### src/rtl/rc4_pkg.sv
// Shared types, default sizes and the key-word helper for the RC4 key-scheduling engine.
package rc4_pkg;

    localparam int RC4_ADDR_W       = 8;
    localparam int RC4_KEY_LEN      = 3;
    // Widest key the helper can slice; callers zero-extend into this width.
    localparam int RC4_MAX_KEY_BITS = 256;

    typedef enum logic [3:0] {
        IDLE,
        INIT,
        RD_I,
        WAIT_I,
        CALC_J,
        RD_J,
        WAIT_J,
        WR_I,
        WR_J,
        DONE
    } ksa_state_t;

    // Key words are packed most-significant first; word idx lands in the low bits.
    function automatic logic [RC4_MAX_KEY_BITS-1:0] key_word(
        input logic [RC4_MAX_KEY_BITS-1:0] key,
        input int                          idx,
        input int                          word_w,
        input int                          key_len
    );
        return key >> ((key_len - 1 - idx) * word_w);
    endfunction

endpackage

### src/rtl/rc4_ksa_engine_if.sv
// Controller-side and RAM-side signals of the RC4 key-scheduling engine.
//
// Handshake: start is sampled only while busy=0; the edge that samples it
// latches secret_key and do_init and raises busy on the next cycle. The run
// ends with a single-cycle finish pulse (busy still 1), after which busy
// drops. abort cancels a run without a finish pulse. RAM reads return q
// READ_LAT cycles after the address cycle; write_enable marks write cycles.
interface rc4_ksa_engine_if
    import rc4_pkg::*;
#(
    parameter int ADDR_W  = RC4_ADDR_W,
    parameter int KEY_LEN = RC4_KEY_LEN
);
    logic                        start;
    logic                        do_init;
    logic                        abort;
    logic [KEY_LEN*ADDR_W-1:0]   secret_key;
    logic [ADDR_W-1:0]           q;
    logic [ADDR_W-1:0]           memory_address;
    logic [ADDR_W-1:0]           data;
    logic                        write_enable;
    logic                        busy;
    logic                        finish;
    ksa_state_t                  dbg_state;

    modport slave (
        input  start, do_init, abort, secret_key, q,
        output memory_address, data, write_enable, busy, finish, dbg_state
    );

    modport master (
        output start, do_init, abort, secret_key, q,
        input  memory_address, data, write_enable, busy, finish, dbg_state
    );
endinterface

### src/rtl/ksa_key_sel.sv
// Selects key[i mod KEY_LEN] using an index counter that wraps at KEY_LEN.
module ksa_key_sel
    import rc4_pkg::*;
#(
    parameter int ADDR_W  = RC4_ADDR_W,
    parameter int KEY_LEN = RC4_KEY_LEN
) (
    input  logic                      clk,
    input  logic                      reset,
    input  logic                      clear_i,
    input  logic                      advance_i,
    input  logic [KEY_LEN*ADDR_W-1:0] key_i,
    output logic [ADDR_W-1:0]         word_o
);
    localparam int               IDX_W    = (KEY_LEN > 1) ? $clog2(KEY_LEN) : 1;
    localparam logic [IDX_W-1:0] IDX_LAST = IDX_W'(KEY_LEN - 1);

    logic [IDX_W-1:0] idx_q, idx_d;

    // Next key index: cleared at run start, stepped with i, wrapping at KEY_LEN.
    always_comb begin
        idx_d = idx_q;
        if (clear_i) begin
            idx_d = '0;
        end else if (advance_i) begin
            idx_d = (idx_q == IDX_LAST) ? '0 : idx_q + 1'b1;
        end
    end

    // Index register.
    always_ff @(posedge clk or negedge reset) begin
        if (!reset) begin
            idx_q <= '0;
        end else begin
            idx_q <= idx_d;
        end
    end

    assign word_o = ADDR_W'(key_word(RC4_MAX_KEY_BITS'(key_i), int'(idx_q), ADDR_W, KEY_LEN));

endmodule

### src/rtl/rc4_ksa_engine.sv
// RC4 key scheduling over an external single-port S-array RAM, with an
// optional identity-init pass and a configurable RAM read latency.
module rc4_ksa_engine
    import rc4_pkg::*;
#(
    parameter int ADDR_W   = RC4_ADDR_W,
    parameter int KEY_LEN  = RC4_KEY_LEN,
    parameter int READ_LAT = 1
) (
    input logic              clk,
    input logic              reset,
    rc4_ksa_engine_if.slave  bus
);
    localparam int                WCNT_W    = (READ_LAT > 1) ? $clog2(READ_LAT) : 1;
    localparam logic [WCNT_W-1:0] WAIT_LAST = WCNT_W'(READ_LAT - 1);

    ksa_state_t                state_q, state_d;
    logic [ADDR_W-1:0]         i_q, i_d;
    logic [ADDR_W-1:0]         j_q, j_d;
    logic [ADDR_W-1:0]         si_q, si_d;
    logic [ADDR_W-1:0]         sj_q, sj_d;
    logic [WCNT_W-1:0]         wait_q, wait_d;
    logic [KEY_LEN*ADDR_W-1:0] key_q, key_d;
    logic [ADDR_W-1:0]         key_w;
    logic [ADDR_W-1:0]         addr_o, data_o;
    logic                      we_o;

    ksa_key_sel #(.ADDR_W(ADDR_W), .KEY_LEN(KEY_LEN)) u_key_sel (
        .clk       (clk),
        .reset     (reset),
        .clear_i   (state_q == IDLE && bus.start),
        .advance_i (state_q == WR_J),
        .key_i     (key_q),
        .word_o    (key_w)
    );

    // Next state and datapath updates; abort overrides everything outside IDLE.
    always_comb begin
        state_d = state_q;
        i_d     = i_q;
        j_d     = j_q;
        si_d    = si_q;
        sj_d    = sj_q;
        wait_d  = wait_q;
        key_d   = key_q;
        case (state_q)
            IDLE: begin
                if (bus.start) begin
                    key_d   = bus.secret_key;
                    i_d     = '0;
                    j_d     = '0;
                    wait_d  = '0;
                    state_d = bus.do_init ? INIT : RD_I;
                end
            end
            INIT: begin
                if (i_q == '1) begin
                    i_d     = '0;
                    state_d = RD_I;
                end else begin
                    i_d = i_q + 1'b1;
                end
            end
            RD_I: begin
                wait_d  = '0;
                state_d = WAIT_I;
            end
            WAIT_I: begin
                if (wait_q == WAIT_LAST) begin
                    si_d    = bus.q;
                    wait_d  = '0;
                    state_d = CALC_J;
                end else begin
                    wait_d = wait_q + 1'b1;
                end
            end
            CALC_J: begin
                j_d     = j_q + si_q + key_w;
                state_d = RD_J;
            end
            RD_J: begin
                wait_d  = '0;
                state_d = WAIT_J;
            end
            WAIT_J: begin
                if (wait_q == WAIT_LAST) begin
                    sj_d    = bus.q;
                    wait_d  = '0;
                    state_d = WR_I;
                end else begin
                    wait_d = wait_q + 1'b1;
                end
            end
            WR_I: state_d = WR_J;
            WR_J: begin
                if (i_q == '1) begin
                    state_d = DONE;
                end else begin
                    i_d     = i_q + 1'b1;
                    state_d = RD_I;
                end
            end
            DONE:    state_d = IDLE;
            default: state_d = IDLE;
        endcase
        if (state_q != IDLE && bus.abort) begin
            state_d = IDLE;
        end
    end

    // State and datapath registers.
    always_ff @(posedge clk or negedge reset) begin
        if (!reset) begin
            state_q <= IDLE;
            i_q     <= '0;
            j_q     <= '0;
            si_q    <= '0;
            sj_q    <= '0;
            wait_q  <= '0;
            key_q   <= '0;
        end else begin
            state_q <= state_d;
            i_q     <= i_d;
            j_q     <= j_d;
            si_q    <= si_d;
            sj_q    <= sj_d;
            wait_q  <= wait_d;
            key_q   <= key_d;
        end
    end

    // RAM port decode from registered state only; the address is held through each wait.
    always_comb begin
        addr_o = '0;
        data_o = '0;
        we_o   = 1'b0;
        case (state_q)
            INIT: begin
                addr_o = i_q;
                data_o = i_q;
                we_o   = 1'b1;
            end
            RD_I, WAIT_I: addr_o = i_q;
            RD_J, WAIT_J: addr_o = j_q;
            WR_I: begin
                addr_o = i_q;
                data_o = sj_q;
                we_o   = 1'b1;
            end
            WR_J: begin
                addr_o = j_q;
                data_o = si_q;
                we_o   = 1'b1;
            end
            default: ;
        endcase
    end

    assign bus.memory_address = addr_o;
    assign bus.data           = data_o;
    assign bus.write_enable   = we_o;
    assign bus.busy           = (state_q != IDLE);
    assign bus.finish         = (state_q == DONE);
    assign bus.dbg_state      = state_q;

endmodule

### src/flat_wrapper.sv
// flat-port wrapper written by rule: the top's interface ports become plain ports
module rc4_ksa_engine_flat import rc4_pkg::*;
#(
    parameter int ADDR_W   = RC4_ADDR_W,
    parameter int KEY_LEN  = RC4_KEY_LEN,
    parameter int READ_LAT = 1
)
  (clk, reset, bus_start, bus_do_init, bus_abort, bus_secret_key, bus_q, bus_memory_address, bus_data, bus_write_enable, bus_busy, bus_finish, bus_dbg_state);
  rc4_ksa_engine_if #(.ADDR_W(ADDR_W), .KEY_LEN(KEY_LEN)) bus_i ();
  input logic clk;
  input logic reset;
  input wire logic [$bits(bus_i.start)-1:0] bus_start;
  input wire logic [$bits(bus_i.do_init)-1:0] bus_do_init;
  input wire logic [$bits(bus_i.abort)-1:0] bus_abort;
  input wire logic [$bits(bus_i.secret_key)-1:0] bus_secret_key;
  input wire logic [$bits(bus_i.q)-1:0] bus_q;
  output wire logic [$bits(bus_i.memory_address)-1:0] bus_memory_address;
  output wire logic [$bits(bus_i.data)-1:0] bus_data;
  output wire logic [$bits(bus_i.write_enable)-1:0] bus_write_enable;
  output wire logic [$bits(bus_i.busy)-1:0] bus_busy;
  output wire logic [$bits(bus_i.finish)-1:0] bus_finish;
  output wire logic [$bits(bus_i.dbg_state)-1:0] bus_dbg_state;
  assign bus_i.start = bus_start;
  assign bus_i.do_init = bus_do_init;
  assign bus_i.abort = bus_abort;
  assign bus_i.secret_key = bus_secret_key;
  assign bus_i.q = bus_q;
  assign bus_memory_address = bus_i.memory_address;
  assign bus_data = bus_i.data;
  assign bus_write_enable = bus_i.write_enable;
  assign bus_busy = bus_i.busy;
  assign bus_finish = bus_i.finish;
  assign bus_dbg_state = bus_i.dbg_state;
  rc4_ksa_engine #(.ADDR_W(ADDR_W), .KEY_LEN(KEY_LEN), .READ_LAT(READ_LAT)) u_core (.clk(clk), .reset(reset), .bus(bus_i));
endmodule
### config.mk
export PLATFORM = asap7
export DESIGN_NAME = rc4_ksa_engine_flat
export DESIGN_NICKNAME = d
export VERILOG_FILES = /design/src/rtl/rc4_pkg.sv /design/src/rtl/rc4_ksa_engine_if.sv /design/src/rtl/ksa_key_sel.sv /design/src/rtl/rc4_ksa_engine.sv /design/src/flat_wrapper.sv
export SDC_FILE = /design/constraint.sdc
export NUM_CORES = 1
export LEC_CHECK = 0
export BUFFER_PORTS_ARGS = -buffer_cell BUFx2_ASAP7_75t_R
export CAP_MARGIN = 10
export CORE_MARGIN = 1
export CORE_UTILIZATION = 38
export CORNER = BC
export DETAILED_ROUTE_END_ITERATION = 8
export GPL_TIMING_DRIVEN = 0
export PLACE_DENSITY_LB_ADDON = 0.25
export SLEW_MARGIN = 30
export SYNTH_ARGS = -nofsm -noshare
export SYNTH_HDL_FRONTEND = slang
export SYNTH_SLANG_ARGS = --single-unit
### constraint.sdc
# times in ps, capacitances in fF
create_clock -name clk -period 450 [get_ports clk]
set_clock_uncertainty 5 [all_clocks]
set_input_delay 67.5 -clock clk [delete_from_list [all_inputs] [get_ports clk]]
set_output_delay 67.5 -clock clk [all_outputs]
set_load 1 [all_outputs]
==> results.cfg, run 1 <==
[outcome]
status = finished, final reports clean

[synth]
synthArstFlopShare_pct = 100
ys_dominant_reg_cell = DFFASRHQNx1
synthXorXnorAreaFrac_pct = 3.59
yosysWarningCount = 1
yosys.area.top_type_share_pct = 40.5
synth.top_cells.by_area = DFFASRHQNx1 (40%), AO21x1 (7.1%), INVx1 (4.4%)
netlist_instances = 418
ys_seq_area_share_pct = 40.5
syn_area_sq_um = 58.0
ys_types = 41
yosysTopAreaCell = DFFASRHQNx1
avgSynthCellArea_sq_um = 0.139
synth_comb_area_leader = compound AO/OA/AOI/OAI gates
synthAdderAreaFrac_pct = 3.27
ys_ff_latch = 62
synth-compound-area-share_pct = 24.9
yosys.area_share.simple_pct = 18.9

[detailed_routing]
vias = 4271
drc = 0
routed_wl_mm = 1.30
wl_m2_um = 507
routed-wl-m3_um = 645
routedWlPerCell_um = 2.02
routed-wl-m4_um = 110
drt_iter0_drc = 150
viasPerCell = 6.63
dr.pass1.iters = 4
ant_nets = 0

[grt]
grt_start_max_net_pins = 63
overflow = 0
grt_pass1_wl_mm = 2.05
first_global_vias = 3953
grt_use_total_pct = 7.95

[timing]
relSlewSlack_pct = 65.8
layout_setup_ws_ps = 69.8
rsz0062_at_grt = false
period_needed_ps = 380
tns_ps = 0
worst_slew_pin_slew_ps = 109
finalHoldViolCount = 0
finalSetupViolCount = 0
max_freq_mhz = 2630
min_period_over_period_pct = 84.5
slew_viol_final = 0

[critical_path]
critPathMaxFanout = 10
critPathArrivalTime_ps = 407
crit_type = reg -> reg
crit_family = compound AO/OA/AOI/OAI gates
cp_slowest_cell = FAx1
cp_num_buf_inv = 3
crit_chain = BUFx2 -> BUFx2 -> AND2x2 -> AO21x1 -> FAx1 -> OA211x2 -> AO21x1 -> INVx1 -> AO211x2 -> AO31x2
cp.required_ps = 477
end_kind = flip-flop
critPathLaunchType = flip-flop
cpPeakStageDelay_ps = 84

[pwr]
swShare_pct = 41.9
p_clk_share_pct = 9.6
p_comb_share_pct = 64.3
p_per_area_nw_per_um2 = 20900
ir_worst_vdd_v = 0.00465
pwr-share-seq_pct = 26.1
p_int_mw = 0.844
p_leak_nw = 34.9
switchingPower_mw = 0.609

[layout]
mostFrequentLayoutCell = BUFx2
diodes = 0
drive_above_1_share_pct = 32.7
final_cell_mix = BUFx2 (78), DFFASRHQNx1 (62), TIEHIx1 (62)
nNetsFinal = 596
final_util_pct = 46.6
area_delta_synth_final_pct = 20.0

[clock_network]
clockBufferDepth = 2
clock_sinks = 62
numCtsBuffers = 9
htreeDepth = 3
cts_tree = done
clk_latency_ps = 46
ctsResizeCount = 0
holdBufCountCts = 0
path_clk_slew_ps = 15
cts_setup_buffers = 0
cts-root-buf = BUFx4

[floorplanning]
io_pins = 60
coreArea_sq_um = 150
fp.dieW_um = 14.4
die-area_sq_um = 206
rows = 45
die_h_um = 14.4
initial_core_util_pct = 38.8

[placement]
place_worst_setup_slack_ps = 74.4
io_buffers = 59
dp_hpwl_um = 990
place.gp.congestion = 0.564

[min_path]
hold_class = in -> async

[job]
max_cap_violations = 0
worst register-to-register path, delay by kind of cell (launching register included):
kind                     cells  stage delay [ps]
AO/OA/AOI/OAI                5              132
adder cells (fa/ha/maj)      1               84
buffers and inverters        3               69
flip-flops                   1               48
AND/OR/NAND/NOR              1               29
state kept, by name (all words and copies together), names as in the netlist:
signal                  cells
u_core.sj_q                 8
u_core.u_key_sel.idx_q      2
u_core.bus.dbg_state        4
u_core.key_q               24
u_core.j_q                  8
u_core.i_q                  8
u_core.si_q                 8
metrics by stage:
stage	power [mW]	cells	hold WS [ps]	instance area [sq um]
floorplan	1.20	479	36.4	60.7
global placement	1.30	628	39.8	67.6
detailed placement	1.31	628	40.2	67.6
CTS	1.45	642	25.8	69.0
global route	1.51	644	17.0	69.7
finish	1.45	644	20.1	69.7
synth_stat cells, drive strengths merged (3+ instances only):
cell type / n
FA: 8
AO221: 6
NOR2: 27
NAND2: 28
AND2: 6
BUF: 29
OR4: 4
OR2: 6
OA21: 19
AND4: 5
OA211: 10
OR3: 17
AO21: 47
OAI21: 12
XNOR2: 11
OAI22: 10
AND3: 24
INV: 59
DFFASRHQN: 62
AOI211: 3
OA222: 8
final cells by class:
| class | count | area (sq um) |
|---|---|---|
| tap | 90 | 2.62 |
| clock buffer | 13 | 1.31 |
| tie | 62 | 2.71 |
| inverter | 59 | 2.60 |
| timing repair buffer | 61 | 4.94 |
| fill | 791 | 79.9 |
| clock inverter | 1 | 0.0875 |
| buffer | 29 | 2.54 |
| sequential | 62 | 23.5 |
| multi-input combinational | 267 | 29.4 |
cells by family after synthesis:
kind of cell,after synthesis
XOR/XNOR,13
AND/OR/NAND/NOR,120
flip-flops,62
adder cells (fa/ha/maj),10
buffers and inverters,88
AO/OA/AOI/OAI,124
other,1
power by group through the flow:
stage                     registers (mW)  clock network, mW  logic [mW]
after floorplan                    0.375                  0       0.820
after global placement             0.385                  0       0.917
after detailed placement           0.386                  0       0.929
after CTS                          0.381              0.142       0.931
after global routing               0.385              0.149       0.974
final                              0.379              0.140       0.934
worst paths after layout:
path | endpoint | start | cells past startpoint | slack [ps]
min in group clk | u_core.key_q[22] | bus_secret_key[22] | 2 | 27
min reg2reg | u_core.j_q[2] | u_core.j_q[2] | 1 | 41
max reg2reg | u_core.j_q[7] | u_core.u_key_sel.idx_q[0] | 10 | 70
max | u_core.j_q[7] | u_core.u_key_sel.idx_q[0] | 10 | 70
min | u_core.j_q[2] | reset | 1 | 20
max in group asynchronous | u_core.si_q[6] | reset | 2 | 369
routing by layer:
metal	share of wire, %	track usage, %	vias to the layer above
M1	-	-	1614
M3	50	15.8	254
M4	8.4	2.28	43
M7	0	0	-
M6	0	0	0
M5	3.1	2.68	0
M2	39	18.1	2360
Note: power is estimated with default switching activity, not from simulation.
==> run 2, diff against run 1 <==
==> constraint.sdc (replaced) <==
# times in ps, capacitances in fF
create_clock -name clk -period 311 [get_ports clk]
set_clock_uncertainty 5 [all_clocks]
set_input_delay 46.65 -clock clk [delete_from_list [all_inputs] [get_ports clk]]
set_output_delay 46.65 -clock clk [all_outputs]
set_load 1 [all_outputs]
==> run 2 against run 1 <==
  * The run now ends with setup timing unresolved
  * Non-clock buffer count is 16 higher
  * Core utilization is 1.7 points higher
  * Sequential share of layout area is 1.2 points lower
  * Via count is 3.7% higher
  * Largest cell class unchanged
==> results.cfg, run 2 (synthesis results as in run 1) <==
[critical_path]
critPathMaxFanout = 8
critPathArrivalTime_ps = 346
cpPeakStageDelay_ps = 47
cp_slowest_cell = DFFASRHQNx1
cp.required_ps = 339
cp_num_buf_inv = 2
crit_family = adder cells
crit_type = reg -> reg
end_kind = flip-flop
critPathLaunchType = flip-flop
crit_chain = BUFx6f -> BUFx6f -> NAND2x1 -> OA211x2 -> AOI21x1 -> FAx1 -> NAND2x1 -> FAx1 -> MAJx2 -> AOI221x1 -> AO211x2 -> AO31x2

[pwr]
power_mw = 2.28
p_leak_nw = 38.3
ir_worst_vdd_v = 0.00746
p_per_area_nw_per_um2 = 31600

[floorplanning]
initial_core_util_pct = 38.8
die_h_um = 14.4
io_pins = 60
die-area_sq_um = 206
coreArea_sq_um = 150
fp.dieW_um = 14.4
rows = 45

[layout]
finalInstanceArea_sq_um = 72.2
final_util_pct = 48.3
drive_above_1_share_pct = 35.0
mostFrequentLayoutCell = BUFx2
final_cell_mix = BUFx2 (73), DFFASRHQNx1 (62), TIEHIx1 (62)
diodes = 0
largest-register = u_core.key_q
nNetsFinal = 612
largest_reg_flops = 24
fin_cells = 662
area_delta_synth_final_pct = 24.4

[grt]
grt_use_total_pct = 8.16
overflow = 0
first_global_vias = 4287
grt_start_max_net_pins = 63
grt_pass1_wl_mm = 2.12

[clock_network]
cts_tree = done
htreeDepth = 3
clk_latency_ps = 47
clock_sinks = 62
cts-root-buf = BUFx4
numCtsBuffers = 9
path_clk_slew_ps = 15
holdBufCountCts = 0
clockBufferDepth = 2

[timing]
fin_hold_ws_ps = 3.48
max_freq_mhz = 3150
min_period_over_period_pct = 102
finalHoldViolCount = 0
finalSetupViolCount = 2
worst_slew_pin_slew_ps = 78.5
relSlewSlack_pct = 75.5
tns_ps = -12.2
layout_setup_ws_ps = -6.35
rsz0062_at_grt = true
slew_viol_final = 0
period_needed_ps = 317

[min_path]
hold_class = in -> async

[detailed_routing]
dr.pass1.iters = 4
viasPerCell = 6.69
routedWlPerCell_um = 2.01
drc = 0
routed-wl-m3_um = 670
ant_nets = 0
routed-wl-m4_um = 104
vias = 4427
drt_iter0_drc = 86
routed_wl_mm = 1.33
wl_m2_um = 502

[placement]
place_worst_setup_slack_ps = -40.3
placed_cells = 628
post_dp_cell_area_sq_um = 67.8
dp_hpwl_um = 994
io_buffers = 59
place.gp.congestion = 0.535

[outcome]
status = finished with violations
violations = setup timing

[job]
max_cap_violations = 0
==> run 2: cell count changes in the layout (fill, tap and decap cells not counted), sizes merged <==
cell	change
BUF	+18
==> run 2: worst paths after layout <==
check                      cells after the start                      start  slack, ps          endpoint
setup / recovery                              12  u_core.u_key_sel.idx_q[0]         -6     u_core.j_q[7]
hold / removal                                 1                      reset          3     u_core.j_q[3]
setup reg to reg                              12  u_core.u_key_sel.idx_q[0]         -6     u_core.j_q[7]
hold reg to reg                                1              u_core.j_q[2]         40     u_core.j_q[2]
max in group asynchronous                      2                      reset        246    u_core.sj_q[6]
min in group clk                               2         bus_secret_key[18]          6  u_core.key_q[18]
==> run 2: final cells by class <==
type	count	area, sq um
tap	90	2.62
multi-input combinational	267	29.5
buffer	29	2.80
sequential	62	23.5
clock inverter	1	0.0875
inverter	59	2.60
tie	62	2.71
clock buffer	15	2.03
timing repair buffer	77	6.34
fill	799	77.4
==> run 2: repair_timing <==
action / CTS / global route
pin swaps: 8 / 7
endpoints found under the setup margin: 4 / 9
resized for setup: 4 / 1
setup buffers: 14 / 2
==> run 2: power by group <==
| part | internal, mW | switching [mW] | total, mW |
|---|---|---|---|
| Combinational | 0.751 | 0.702 | 1.45 |
| Clock | 0.164 | 0.113 | 0.277 |
| Sequential | 0.451 | 0.0978 | 0.549 |
==> run 2: layer usage <==
metal | vias to the layer above | track usage, % | part of all wire (%)
M1 | 1649 | - | -
M2 | 2478 | 17.9 | 38
M3 | 254 | 16.4 | 50
M4 | 46 | 2.11 | 7.8
M5 | 0 | 3.33 | 4.0
M6 | 0 | 0 | 0
M7 | - | 0 | 0
==> run 3, diff against run 2 <==
--- a/config.mk
+++ b/config.mk
@@ -7,8 +7,10 @@
 export LEC_CHECK = 0
 export BUFFER_PORTS_ARGS = -buffer_cell BUFx2_ASAP7_75t_R
 export CAP_MARGIN = 10
+export CELL_PAD_IN_SITES_DETAIL_PLACEMENT = 0
+export CELL_PAD_IN_SITES_GLOBAL_PLACEMENT = 2
 export CORE_MARGIN = 1
-export CORE_UTILIZATION = 38
+export CORE_UTILIZATION = 35
 export CORNER = BC
 export DETAILED_ROUTE_END_ITERATION = 8
 export GPL_TIMING_DRIVEN = 0
==> run 3 against run 2 <==
  * The flow now finishes without violations
  * Register-to-register slack gained 10 ps
  * Core utilization shrank 3.5 points
  * Sequential power is essentially flat
  * Clock power shrank 18%
  * Hold slack gained 2.3 ps
  * Die area grew 7.4%
  * Non-clock buffer count grew 8
  * First-iteration DRC count grew 10%
  * Largest power group unchanged
==> results.cfg, run 3 (synthesis results as in run 1) <==
[layout]
nNetsFinal = 620
drive_above_1_share_pct = 36.0
mostFrequentLayoutCell = BUFx2
final_cell_mix = BUFx2 (74), DFFASRHQNx1 (62), TIEHIx1 (62)
area_delta_synth_final_pct = 25.1
largest_reg_flops = 24
diodes = 0
largest-register = u_core.key_q
finalInstanceArea_sq_um = 72.6

[pwr]
ir_worst_vdd_v = 0.00653
p_leak_nw = 38.5
p_per_area_nw_per_um2 = 31300

[critical_path]
cpPeakStageDelay_ps = 48
end_kind = flip-flop
critPathArrivalTime_ps = 336
crit_chain = BUFx6f -> BUFx12f -> OA211x2 -> AO21x2 -> FAx1 -> BUFx3 -> FAx1 -> MAJx2 -> AO221x1 -> AO211x2 -> AO31x2
cp_slowest_cell = DFFASRHQNx1
critPathMaxFanout = 7
critPathLaunchType = flip-flop
cp.required_ps = 339
cpMostUsedCell = FAx1
crit_type = reg -> reg

[timing]
rsz0062_at_grt = true
period_needed_ps = 307
finalSetupViolCount = 0
min_period_over_period_pct = 98.8
worst_slew_pin_slew_ps = 76.7
max_freq_mhz = 3250
relSlewSlack_pct = 76.0
slew_viol_final = 0
fin_hold_ws_ps = 5.76
finalHoldViolCount = 0
layout_setup_ws_ps = 3.67

[placement]
dp_hpwl_mm = 1.04
post_dp_cell_area_sq_um = 67.9
place.gp.congestion = 0.543
place_worst_setup_slack_ps = -42.8
io_buffers = 59

[clock_network]
cts-root-buf = BUFx4
clockBufferDepth = 2
path_clk_slew_ps = 17
clock_sinks = 62
cts_tree = done
clk_latency_ps = 46
htreeDepth = 3
numCtsBuffers = 9

[grt]
grt_start_max_net_pins = 63
overflow = 0
grt_use_total_pct = 7.80
first_global_vias = 4107
grt_pass1_wl_mm = 2.15

[floorplanning]
die_h_um = 14.9
rows = 47
initial_core_util_pct = 35.7
coreArea_sq_um = 162
io_pins = 60
fp.dieW_um = 14.9
die-area_sq_um = 221

[detailed_routing]
routed_wl_mm = 1.40
viasPerCell = 6.48
ant_nets = 0
drt_iter0_drc = 95
drc = 0
dr.pass1.iters = 4
routedWlPerCell_um = 2.07
vias = 4365

[outcome]
status = finished, final reports clean

[min_path]
hold_class = in -> reg

[job]
max_cap_violations = 0
[run 3: path summary, 6_finish.rpt]
check / from / end / slack (ps) / depth (start not counted)
worst max-delay path: u_core.u_key_sel.idx_q[0] / u_core.j_q[7] / 4 / 11
worst max register to register: u_core.u_key_sel.idx_q[0] / u_core.j_q[7] / 4 / 11
min in group asynchronous: reset / u_core.key_q[10] / 10 / 2
worst min-delay path: bus_secret_key[19] / u_core.key_q[19] / 6 / 2
max in group asynchronous: reset / u_core.bus.dbg_state[2] / 219 / 4
worst min register to register: u_core.j_q[2] / u_core.j_q[2] / 39 / 1
[run 3: what timing repair did]
action	CTS	global route
endpoints found under the setup margin	4	2
pin swaps	7	6
endpoints found under the hold margin	0	13
gates resized for setup	2	2
setup buffers	20	2
hold buffers	0	1
cloned	0	1
[run 3: per-stage QoR]
stage | utilization [%] | setup TNS [ps] | std cells | power (mW)
5_1_grt | 44.7 | -5.97 | 674 | 2.36
4_1_cts | 44.0 | 0 | 668 | 2.27
2_1_floorplan | - | -17.0 | 479 | 1.73
3_5_place_dp | 41.8 | -81.9 | 632 | 1.91
6_report | 44.7 | 0 | 674 | 2.28
3_3_place_gp | 41.8 | -81.9 | 632 | 1.90
[run 3: per-layer routing]
metal	global-route usage [%]	wire (um)
M2	19.1	603
M3	14.5	641
M4	1.85	105
M5	2.68	45
M6	0	0
M7	0	0
[run 3: area by class of cell]
| class | count | area (sq um) |
|---|---|---|
| multi-input cells | 267 | 29.5 |
| repair buffers | 85 | 7.10 |
| clock buffers | 11 | 1.27 |
| well taps | 94 | 2.74 |
| tie cells | 62 | 2.71 |
| clock inverters | 5 | 0.394 |
| flip-flops and latches | 62 | 23.5 |
| fillers | 880 | 89.8 |
| plain buffers | 29 | 2.80 |
| inverters | 59 | 2.60 |
[run 3: worst max-delay path, delay by kind of cell, from the launching register on]
family | cells | cell delay (ps)
compound gates | 5 | 102
fa+ha+maj | 3 | 82
buf+inv | 3 | 53
flops | 1 | 48
[run 3: report_power, final]
group	internal (mW)	leakage [nW]	switching (mW)	total [mW]
Clock	0.107	1.27	0.120	0.227
Sequential	0.451	6.84	0.100	0.551
Combinational	0.789	30.4	0.709	1.50
Total	1.35	38.5	0.929	2.28
